`config.mk`:
```
export PLATFORM = asap7
export DESIGN_NAME = adc_channel_monitor
export DESIGN_NICKNAME = d
export VERILOG_FILES = /design/src/rtl/adc_mon_pkg.sv /design/src/rtl/pwm_gen_param.sv /design/src/rtl/adc_channel_monitor.sv
export SDC_FILE = /design/constraint.sdc
export NUM_CORES = 1
export LEC_CHECK = 0
export BUFFER_PORTS_ARGS = -buffer_cell BUFx2_ASAP7_75t_R
export CAP_MARGIN = 20
export CELL_PAD_IN_SITES_DETAIL_PLACEMENT = 0
export CELL_PAD_IN_SITES_GLOBAL_PLACEMENT = 1
export CORE_ASPECT_RATIO = 1.1
export CORE_MARGIN = 1.5
export CORE_UTILIZATION = 45
export CORNER = TC
export CTS_CLUSTER_DIAMETER = 5
export DETAILED_ROUTE_END_ITERATION = 10
export GPL_ROUTABILITY_DRIVEN = 0
export PLACE_DENSITY = 0.74
export SLEW_MARGIN = 10
export SYNTH_ARGS = -nofsm -noshare
export SYNTH_HDL_FRONTEND = slang
export SYNTH_SLANG_ARGS = --single-unit
```
`constraint.sdc`:
```
# times in ps, capacitances in fF
create_clock -name CLOCK_50 -period 1336 [get_ports CLOCK_50]
set_clock_uncertainty 10 [all_clocks]
set_input_delay 267.2 -clock CLOCK_50 [delete_from_list [all_inputs] [get_ports CLOCK_50]]
set_output_delay 267.2 -clock CLOCK_50 [all_outputs]
set_load 2 [all_outputs]
```
`src/rtl/adc_mon_pkg.sv`:
```
// adc_mon_pkg: shared mode encodings for the ADC channel monitor
package adc_mon_pkg;
  localparam int MODE_W = 2;
  typedef enum logic [MODE_W-1:0] {
    MODE_OFF    = 2'd0,
    MODE_RAW    = 2'd1,
    MODE_CENTRE = 2'd2,
    MODE_THRESH = 2'd3
  } mode_t;
endpackage

```
`src/rtl/pwm_gen_param.sv`:
```
// pwm_gen_param: free-running PWM whose duty only changes at counter wrap, so no runt pulses
module pwm_gen_param #(
  parameter int PWM_W = 7
) (
  input  logic             clk,
  input  logic             rst_n,
  input  logic [PWM_W-1:0] duty_next,
  output logic             pwm
);
  logic [PWM_W-1:0] cnt;
  logic [PWM_W-1:0] duty;
  always_ff @(posedge clk or negedge rst_n)
    if (!rst_n) begin
      cnt  <= '0;
      duty <= '0;
      pwm  <= 1'b0;
    end else begin
      cnt <= cnt + 1'b1;
      if (&cnt) duty <= duty_next;
      pwm <= cnt < duty;
    end
endmodule

```
`src/rtl/adc_channel_monitor.sv`:
```
// adc_channel_monitor: windowed averaging of NUM_CH ADC channels driving an LED bar,
// a PWM LED and a hysteretic threshold alarm from the selected channel.
module adc_channel_monitor
  import adc_mon_pkg::*;
#(
  parameter int NUM_CH   = 2,
  parameter int ADC_W    = 12,
  parameter int LED_W    = 8,
  parameter int PWM_W    = 7,
  parameter int AVG_LOG2 = 2,
  parameter int HYST     = 32,
  localparam int CH_W    = NUM_CH > 1 ? $clog2(NUM_CH) : 1
) (
  input  logic                    CLOCK_50,
  input  logic                    RESET_N,
  input  logic [NUM_CH*ADC_W-1:0] adc_data,
  input  logic                    adc_valid,
  input  logic [MODE_W-1:0]       mode,
  input  logic [CH_W-1:0]         ch_sel,
  input  logic [ADC_W-1:0]        threshold,
  output logic [LED_W-1:0]        LED,
  output logic                    LED_PWM,
  output logic                    avg_valid,
  output logic                    alarm
);
  localparam int ACC_W = ADC_W + AVG_LOG2;
  localparam int CNT_W = AVG_LOG2 > 0 ? AVG_LOG2 : 1;
  localparam logic [CNT_W-1:0] LAST = CNT_W'((1 << AVG_LOG2) - 1);
  localparam logic [ADC_W-1:0] MID = {1'b1, {(ADC_W-1){1'b0}}};

  logic [CNT_W-1:0]        cnt;
  logic                    last;
  logic [NUM_CH*ADC_W-1:0] avg_all;
  logic [CH_W-1:0]         sel;
  logic [ADC_W-1:0]        a;
  logic [ADC_W-1:0]        diff;
  logic [ADC_W-2:0]        dev;
  logic                    hi;
  logic                    lo;
  logic                    alarm_d;
  logic [LED_W-1:0]        led_d;
  logic [PWM_W-1:0]        duty_d;
  logic [PWM_W-1:0]        duty_next;

  assign last = cnt == LAST;

  always_ff @(posedge CLOCK_50 or negedge RESET_N)
    if (!RESET_N) begin
      cnt       <= '0;
      avg_valid <= 1'b0;
    end else begin
      avg_valid <= adc_valid && last;
      if (adc_valid) cnt <= last ? '0 : cnt + 1'b1;
    end

  for (genvar c = 0; c < NUM_CH; c++) begin : g_ch
    logic [ACC_W-1:0] acc;
    logic [ACC_W-1:0] sum;
    logic [ADC_W-1:0] avg;
    assign sum = acc + ACC_W'(adc_data[c*ADC_W +: ADC_W]);
    assign avg_all[c*ADC_W +: ADC_W] = avg;
    always_ff @(posedge CLOCK_50 or negedge RESET_N)
      if (!RESET_N) begin
        acc <= '0;
        avg <= '0;
      end else if (adc_valid) begin
        acc <= last ? '0 : sum;
        if (last) avg <= ADC_W'(sum >> AVG_LOG2);
      end
  end

  // Out-of-range channel selects fall back to channel 0
  assign sel  = 32'(ch_sel) < NUM_CH ? ch_sel : '0;
  assign a    = avg_all[sel*ADC_W +: ADC_W];
  assign diff = a >= MID ? a - MID : MID - a;
  assign dev  = diff[ADC_W-1] ? '1 : diff[ADC_W-2:0];

  // Widened compare so avg + HYST cannot wrap
  assign hi      = a >= threshold;
  assign lo      = {1'b0, a} + (ADC_W+1)'(HYST) < {1'b0, threshold};
  assign alarm_d = (mode == MODE_THRESH) && (hi ? 1'b1 : lo ? 1'b0 : alarm);
  assign led_d   = mode == MODE_RAW    ? LED_W'(a >> (ADC_W - LED_W)) :
                   mode == MODE_CENTRE ? LED_W'(dev >> (ADC_W - 1 - LED_W)) :
                   {LED_W{alarm_d}};
  assign duty_d  = mode == MODE_RAW    ? PWM_W'(a >> (ADC_W - PWM_W)) :
                   mode == MODE_CENTRE ? PWM_W'(dev >> (ADC_W - 1 - PWM_W)) :
                   {PWM_W{alarm_d}};

  // OFF forces the display dark immediately; other modes refresh only on new averages
  always_ff @(posedge CLOCK_50 or negedge RESET_N)
    if (!RESET_N) begin
      LED       <= '0;
      alarm     <= 1'b0;
      duty_next <= '0;
    end else if (mode == MODE_OFF || avg_valid) begin
      LED       <= led_d;
      alarm     <= alarm_d;
      duty_next <= duty_d;
    end

  pwm_gen_param #(.PWM_W(PWM_W)) u_pwm (
    .clk      (CLOCK_50),
    .rst_n    (RESET_N),
    .duty_next(duty_next),
    .pwm      (LED_PWM)
  );
endmodule

```
==> results of run 1 <==
==> per-layer routing <==
layer	GRT usage (%)	wire length (µm)
M7	0	0
M6	0	0
M3	15.2	841
M5	1.94	41
M4	1.62	84
M2	15.5	627
==> layout make-up <==
cell class,count,share of cell area (%)
Multi-Input combinational cell,411,51.1
Sequential cell,79,31.8
Timing Repair Buffer,54,4.22
Tie cell,79,3.67
Inverter,74,3.46
Tap cell,104,3.23
Clock inverter,7,1.52
Clock buffer,9,0.977
==> flip-flops by register name, summed over array words and instances, names as in the netlist <==
name / count
g_ch.acc: 28
g_ch.avg: 24
u_pwm.cnt: 7
avg_valid: 1
LED: 8
u_pwm.pwm: 1
cnt: 2
u_pwm.duty: 7
alarm: 1
==> synth_stat cells, drive strengths merged (17+ instances only) <==
master and instances:
BUF 24, AND2 40, NOR2 17, AO21 50, DFFASRHQN 79, NAND2 30
OAI21 20, OR3 19, OA21 33, MAJ 18, XNOR2 40, INV 74
==> power breakdown <==
| part | total, W | leakage (nW) | switching [W] | internal (W) |
|---|---|---|---|---|
| clock | 0.0000458 | 2.06 | 0.0000297 | 0.0000160 |
| sequential | 0.000129 | 13.4 | 0.0000273 | 0.000101 |
| combinational | 0.000237 | 44.9 | 0.000113 | 0.000124 |
==> how the worst max path moves through the flow <==
stage / endpoint / slack, ps / cells past startpoint
after global placement: g_ch[0].avg[1]$_DFFE_PN0P_ / 594 / 7
after floorplan: g_ch[1].avg[8]$_DFFE_PN0P_ / 673 / 13
after global routing: g_ch[1].avg[1]$_DFFE_PN0P_ / 633 / 7
after detailed placement: g_ch[0].avg[1]$_DFFE_PN0P_ / 585 / 7
after CTS: g_ch[1].avg[1]$_DFFE_PN0P_ / 655 / 7
final: g_ch[1].avg[1]$_DFFE_PN0P_ / 656 / 7
==> kinds of logic (layout without fill, tap and decap cells) <==
| kind of cell | Yosys count | count (layout) | synth area share (%) |
|---|---|---|---|
| AOI/OAI and AO/OA | 194 | 194 | 27.9 |
| xor gates and xnor gates | 55 | 55 | 10.6 |
| adders and majority gates | 24 | 24 | 4.31 |
| buffers and inverters | 98 | 144 | 6.25 |
| DFF | 79 | 79 | 36.0 |
| other | 1 | 79 | 0.0526 |
| and+or+nand+nor | 138 | 138 | 14.9 |
==> worst register-to-register path, delay by kind of cell, from the launching register on <==
kind	cells	stage delay, ps
compound gates	5	160
xor+xnor	2	61
fa+ha+maj	4	144
buf+inv	1	19
flops	1	82
==> metrics by stage <==
step	setup slack (ps)	util, %
finish	656	51.9
detailed placement	585	50.6
CTS	655	51.9
global route	633	51.9
global placement	594	50.6
floorplan	673	-
==> flow_summary.ini, run 1 <==
[min_path]
hold_end = g_ch[1].acc[13]$_DFFE_PN0P_
min_path_cells = 1
worst_hold_path_type = reg2reg
min_from = g_ch[1].acc[13]$_DFFE_PN0P_

[timing]
setup_violations = 0
whs_ps = 45.1
rsz0062_at_grt = false
hold_viol = 0
setup_tns_ps = 0
tightest_slew_ps = 225
min_period_ps = 680
fmax_ghz = 1.47
slew-limit-headroom_pct = 29.6
post-route-period-util_pct = 50.9
slew_viol_final = 0

[worst_setup_path]
reg2reg_slack_ps = 842
cp_slowest_stage_delay_ps = 107
worstPathRequired_ps = 1370
cp_top_family = buffers and inverters
arrival_ps = 715
reg2regPathDepth = 12
crit_path_frequent_cell = INVx1
end_kind = flop
worstSetupStartpointType = primary input
path_cells = BUFx2, INVx1, OR3x1, INVx1, BUFx3, AND2x2, AOI21x1
crit_buf_inv = 4
crit_type = in2reg
critPathMaxFanout = 24
crit-reg2reg-launch = g_ch[1].acc[2]$_DFFE_PN0P_
rr_endpoint = g_ch[1].avg[8]$_DFFE_PN0P_
critPathSlowestCell = OR3x1
critPathLaunch = adc_valid

[placement]
placed_cell_area_um2 = 91.7
portBuffers = 52
hpwl_um = 1230
dp.cells = 801

[clocking]
htreeDepth = 3
hold_buffers = 0
cts_tree = done
cts.repair.resized = 0
max-clock-path-buffers = 2
postCtsSetupBuffers = 0
root_buffer = BUFx4
numClockSinks = 79
clock_latency_ps = 67
numCtsBuffers = 9
clkSlewWorstSetupHoldPaths_ps = 28

[grt]
grt_max_degree = 65
grt_pass1_wl_um = 2600
grt_overflow = 0
grt_usage_pct = 7.08
grt_pass1_vias = 5317

[floorplan]
ios = 53
dieWidth_um = 16.0
die-area_um2 = 276
start_util_pct = 45.9
row_count = 52
die_h_um = 17.3
coreArea_um2 = 181

[final_layout]
synthToLayoutAreaGrowth_pct = 13.0
fin_nets = 756
multi_input_area_um2 = 48.0
fill_cells = 953
drive_above_1_share_pct = 36.0
stdcell_count = 817
layout_common_cells = DFFASRHQNx1 (79), TIEHIx1 (79), INVx1 (73), BUFx2 (52), AO21x1 (49)
stdcell_area_um2 = 94.0
diodes = 0
seq_area_um2 = 29.9

[power_and_ir_drop]
power_w = 0.000412
vdd_ir_drop_max_uv = 942
leakagePower_nw = 60.4
p_per_area_nw_per_um2 = 4380

[yosys]
async_flop_share_pct = 100
synth.area.top_cells = DFFASRHQNx1 (36%), XNOR2x2 (7.5%), AO21x1 (5.2%)
ys_seq_area_share_pct = 36.0
synth.cell_area_um2 = 83.2
synth_warnings = 1
synth_ff_type = DFFASRHQNx1
ys_seq_elements = 79
synth_top_area_share_pct = 36.0
synth_cell_types = 42
avgSynthCellArea_um2 = 0.141
synth_cells = 589
yosysTopAreaCell = DFFASRHQNx1

[routing]
vias = 5623
route.detailed.drc = 0
firstDrtPassIters = 3
wire_per_inst_um = 1.95
ant_nets = 0
avgViaCountPerCell = 6.88
drt_iter0_drc = 137
drt-total-wl_um = 1590

[job]
drv_cap = 0

[status]
status = complete, no violations
No activity file was read; power rests on OpenSTA's default activity.
==> run 2: changes to the inputs <==
- PLACE_DENSITY: 0.74 -> 0.76
- clock period: 1336 -> 550 ps (I/O delays scaled with it)
==> run 2 against run 1 <==
Against the previous run:
- die area stayed put
- non-clock buffer count is 5 higher
- largest cell class unchanged
- critical path type is now reg2reg
- count of clock-buffer cells in the layout stayed put
- clock power is 140% higher
- sequential power is 140% higher
- largest power group unchanged
- register-to-register slack worse by 760 ps
- global-route usage is 0.13 points lower
==> flow_summary.ini, run 2 (synthesized netlist as in run 1, its figures left out) <==
[routing]
firstDrtPassIters = 4
vias = 5655
ant_nets = 0
avgViaCountPerCell = 6.88
route.detailed.drc = 0
dr_wl_m3_um = 819
wl_m4_um = 108
wire_per_inst_um = 1.90
drt_iter0_drc = 126
drt-m2-wl_um = 598
drt-total-wl_um = 1570

[min_path]
min_path_cells = 1
worst_hold_path_type = reg2reg

[power_and_ir_drop]
leakagePower_nw = 61.1
p_per_area_nw_per_um2 = 10700
switchingPower_w = 0.000413
p_int_w = 0.000589
vdd_ir_drop_max_uv = 2380
seq_power_share_pct = 31.3
power_frac_comb_pct = 57.6
pwr-share-clk_pct = 11.2
switching_share_pct = 41.2
power_w = 0.00100

[final_layout]
largest_reg_flops = 28
diodes = 0
drive_above_1_share_pct = 36.5
synthToLayoutAreaGrowth_pct = 13.1
stdcell_count = 822
final_core_util_pct = 51.9
largest_register = g_ch.acc
multi_input_area_um2 = 48.0
reg_top3 = g_ch.acc (28), g_ch.avg (24), LED (8)
fill_cells = 981
layout_common_cells = DFFASRHQNx1 (79), TIEHIx1 (79), INVx1 (73), BUFx2 (52), AO21x1 (49)
fin_nets = 761
seq_area_um2 = 29.9

[clocking]
numClockSinks = 79
hold_buffers = 0
clkSlewWorstSetupHoldPaths_ps = 31
htreeDepth = 3
root_buffer = BUFx4
postCtsSetupBuffers = 0
cts.repair.resized = 0
numCtsBuffers = 9
cts_tree = done
max-clock-path-buffers = 2
clock_latency_ps = 67

[timing]
fmax_ghz = 2.15
slew_viol_final = 0
post-route-period-util_pct = 84.7
setup_violations = 0
fin_ws_ps = 84.4
hold_viol = 0
setup_tns_ps = 0
slew-limit-headroom_pct = 30.6
tightest_slew_ps = 222
min_period_ps = 466
rsz0062_at_grt = false

[floorplan]
die_h_um = 17.3
row_count = 52
die-area_um2 = 276
ios = 53
coreArea_um2 = 181
dieWidth_um = 16.0
start_util_pct = 45.9

[worst_setup_path]
crit_path_frequent_cell = MAJx2
path_cells = OA222x2, AOI211x1, FAx1, INVx1, MAJx2, AO221x1, OA211x2, MAJx2, MAJx2, XNOR2x2, XNOR2x2, OA21x2
critPathSlowestCell = DFFASRHQNx1
arrival_ps = 506
cp_top_family = compound AO/OA/AOI/OAI gates
crit_type = reg2reg
cp.depth = 12
crit_buf_inv = 1
worstSetupStartpointType = flop
end_kind = flop
cp_slowest_stage_delay_ps = 82
worstPathRequired_ps = 590
reg2regPathDepth = 12
critPathMaxFanout = 6

[grt]
grt_usage_pct = 6.94
grt_overflow = 0
grt_max_degree = 80
grt_pass1_wl_um = 2570
grt_pass1_vias = 5403

[job]
drv_cap = 0

[placement]
hpwl_um = 1200
pre_cts_slack_ps = 27.8
portBuffers = 52
dp.cells = 806

[status]
status = complete, no violations
## run 2: changes by cell type in the layout (fill, tap and decap cells not counted)
cell and delta:
BUFx3 +4, BUFx6f +1, CKINVDCx6p67 -2, INVx4 +1, INVx5 -3, INVx6 +3, INVx8 +1
## run 2: stage by stage
step	instance area, µm²	hold slack [ps]
floorplan	86.6	44.8
global placement	92.2	46.3
detailed placement	92.2	46.5
CTS	94.1	45.6
global route	94.1	45.8
finish	94.1	45.4
## run 2: power groups by stage
| stage | clock network, W | registers [W] | logic, W |
|---|---|---|---|
| floorplan | 0 | 0.000305 | 0.000520 |
| global placement | 0 | 0.000318 | 0.000571 |
| detailed placement | 0 | 0.000319 | 0.000577 |
| CTS | 0.000114 | 0.000314 | 0.000579 |
| global route | 0.000118 | 0.000319 | 0.000606 |
| finish | 0.000112 | 0.000313 | 0.000577 |
## run 2: path summary, 6_finish.rpt
path                                                    end  slack (ps)                   startpoint
worst max-delay path             g_ch[1].avg[8]$_DFFE_PN0P_          84   g_ch[1].acc[2]$_DFFE_PN0P_
worst min-delay path            g_ch[0].acc[13]$_DFFE_PN0P_          45  g_ch[0].acc[13]$_DFFE_PN0P_
worst max register to register   g_ch[1].avg[8]$_DFFE_PN0P_          84   g_ch[1].acc[2]$_DFFE_PN0P_
worst min register to register  g_ch[0].acc[13]$_DFFE_PN0P_          45  g_ch[0].acc[13]$_DFFE_PN0P_
max in group asynchronous        g_ch[1].acc[4]$_DFFE_PN0P_         419                      RESET_N
min in group asynchronous            u_pwm.cnt[6]$_DFF_PN0_          47                      RESET_N
## run 2: metal layers
layer  up-vias  GRT usage, %  part of all wire, %
M7           -             0                    0
M2        3202          15.0                   38
M4          39          1.90                  6.9
M6           0             0                    0
M1        2180             -                    -
M3         234          14.9                   52
M5           0          1.87                  2.5
## run 2: cell type report
cell class / instances / area share (%)
multi-input cells: 411 / 51.0
well taps: 104 / 3.22
inverters: 74 / 3.46
tie cells: 79 / 3.67
clock buffers: 9 / 0.976
clock inverters: 7 / 1.07
repair buffers: 59 / 4.74
flip-flops and latches: 79 / 31.8
## run 2: worst register-to-register path, stage delays in order (launching register included)
cell and delay [ps]:
DFFASRHQNx1 82, OA222x2 46, AOI211x1 17, FAx1 40, INVx1 17, MAJx2 32
AO221x1 29, OA211x2 39, MAJx2 30, MAJx2 28, XNOR2x2 31, XNOR2x2 30
OA21x2 20
==> run 3: changes to the inputs <==
- clock period: 550 -> 390 ps (I/O delays scaled with it)
==> run 3 against run 2 <==
Against the previous run:
- the run now ends with negative setup slack unresolved
- first-iteration DRC count is 22% higher
- design area is 9.1% higher
- hold slack worse by 35 ps
- utilization is 4.7 points higher
- combinational power is 67% higher
- total power is 54% higher
- die area stayed put
- sequential power is 36% higher
- global-route usage is 0.36 points higher
- register-to-register slack worse by 140 ps
- critical path type unchanged
- critical endpoint unchanged
- largest cell class unchanged
==> flow_summary.ini, run 3 (synthesized netlist as in run 1, its figures left out) <==
[floorplan]
row_count = 52
start_util_pct = 45.9
coreArea_um2 = 181
die_h_um = 17.3
die-area_um2 = 276
ios = 53
dieWidth_um = 16.0

[status]
status = finished, violations left
violations = negative setup slack

[worst_setup_path]
reg2reg_slack_ps = -56
arrival_ps = 484
crit-reg2reg-launch = g_ch[1].acc[2]$_DFFE_PN0P_
critPathLaunch = g_ch[1].acc[2]$_DFFE_PN0P_
critPathMaxFanout = 4
crit_type = reg2reg
rr_endpoint = g_ch[1].avg[8]$_DFFE_PN0P_
worstPathRequired_ps = 428
reg2regPathDepth = 12
worstSetupStartpointType = flop
end_kind = flop
crit_path_end = g_ch[1].avg[8]$_DFFE_PN0P_

[power_and_ir_drop]
p_per_area_nw_per_um2 = 15100
power_w = 0.00155
vdd_ir_drop_max_uv = 3320
leakagePower_nw = 72.4

[timing]
fin_ws_ps = -56.0
fmax_ghz = 2.24
post-route-period-util_pct = 114
hold_viol = 0
min_period_ps = 446
slew-limit-headroom_pct = 55.0
tightest_slew_ps = 144
setup_violations = 20
slew_viol_final = 0
rsz0062_at_grt = true

[routing]
wire_per_inst_um = 1.80
firstDrtPassIters = 4
vias = 6077
drt_iter0_drc = 154
route.detailed.drc = 0
ant_nets = 0
drt-total-wl_um = 1640
avgViaCountPerCell = 6.69

[grt]
grt_max_degree = 58
grt_overflow = 0
grt_usage_pct = 7.31
grt_pass1_vias = 5846
grt_pass1_wl_um = 2720

[placement]
hpwl_um = 1260
portBuffers = 52
dp.cells = 886

[clocking]
htreeDepth = 3
max-clock-path-buffers = 2
cts_tree = done
root_buffer = BUFx4
numClockSinks = 79
clock_latency_ps = 66
hold_buffers = 0
numCtsBuffers = 9
clkSlewWorstSetupHoldPaths_ps = 29

[final_layout]
fill_cells = 938
layout_commonest_cell = BUFx3
synthToLayoutAreaGrowth_pct = 23.3
layout_common_cells = BUFx3 (88), DFFASRHQNx1 (79), TIEHIx1 (79), INVx1 (67), BUFx2 (52)
reg_top3 = g_ch.acc (28), g_ch.avg (24), LED (8)
stdcell_count = 908
multi_input_area_um2 = 48.0
fin_nets = 847
drive_above_1_share_pct = 44.2
diodes = 0
largest_reg_flops = 28
largest_register = g_ch.acc
seq_area_um2 = 29.9

[min_path]
worst_hold_path_type = in2async

[job]
drv_cap = 0
-- run 3: metrics by stage --
stage | hold WS (ps) | utilization [%] | setup TNS (ps) | setup slack (ps) | instance area (µm²)
global placement | 45.8 | 55.2 | -1304 | -102 | 100
finish | 10.2 | 56.6 | -252 | -56.0 | 103
detailed placement | 46.9 | 55.2 | -1365 | -103 | 100
CTS | 10.4 | 56.5 | -244 | -55.5 | 102
floorplan | 44.8 | - | -377 | -77.9 | 87.2
global route | 6.93 | 56.6 | -494 | -68.6 | 103
-- run 3: how the worst min path moves through the flow --
| stage | to | slack (ps) | cells after the start |
|---|---|---|---|
| floorplan | g_ch[0].acc[13]$_DFFE_PN0P_ | 45 | 1 |
| finish | u_pwm.duty[6]$_DFFE_PN0P_ | 10 | 1 |
| CTS | u_pwm.cnt[6]$_DFF_PN0_ | 10 | 1 |
| global route | u_pwm.cnt[6]$_DFF_PN0_ | 7 | 1 |
| detailed placement | g_ch[0].acc[13]$_DFFE_PN0P_ | 47 | 1 |
| global placement | g_ch[0].acc[13]$_DFFE_PN0P_ | 46 | 1 |
-- run 3: power breakdown --
group	leakage, nW	internal (W)	switching [W]	total [W]
Clock	2.06	0.0000542	0.000102	0.000156
Combinational	57.0	0.000535	0.000427	0.000962
Sequential	13.4	0.000347	0.0000802	0.000427
-- run 3: cell type report --
class | instances | area share (%)
tap | 104 | 2.95
tie | 79 | 3.37
inverter | 74 | 3.72
clock buffer | 9 | 0.895
clock inverter | 7 | 1.16
multi-input combinational | 411 | 46.8
sequential | 79 | 29.2
timing repair buffer | 145 | 11.9
-- run 3: critical path, cell delays in order, from the launching register on --
cell         delay [ps]
DFFASRHQNx1          73
OA222x2              41
AOI211x1             16
FAx1                 37
INVx1                17
MAJx2                31
AO221x1              28
OA211x2              38
MAJx2                29
MAJx2                28
XNOR2x2              30
XNOR2x2              30
OA21x2               20
-- run 3: what timing repair did --
item	in CTS	in global routing
gates resized for setup	1	0
setup buffers	4	2
setup endpoints to repair	21	21
pin swaps	23	4
-- run 3: layer usage --
metal	up-vias	global-route usage, %	wire [µm]	share of wire [%]
M1	2351	-	-	-
M2	3457	15.3	597	36
M3	217	16.2	895	55
M4	52	1.48	92	5.6
M5	0	2.29	52	3.2
M6	0	0	0	0
M7	-	0	0	0
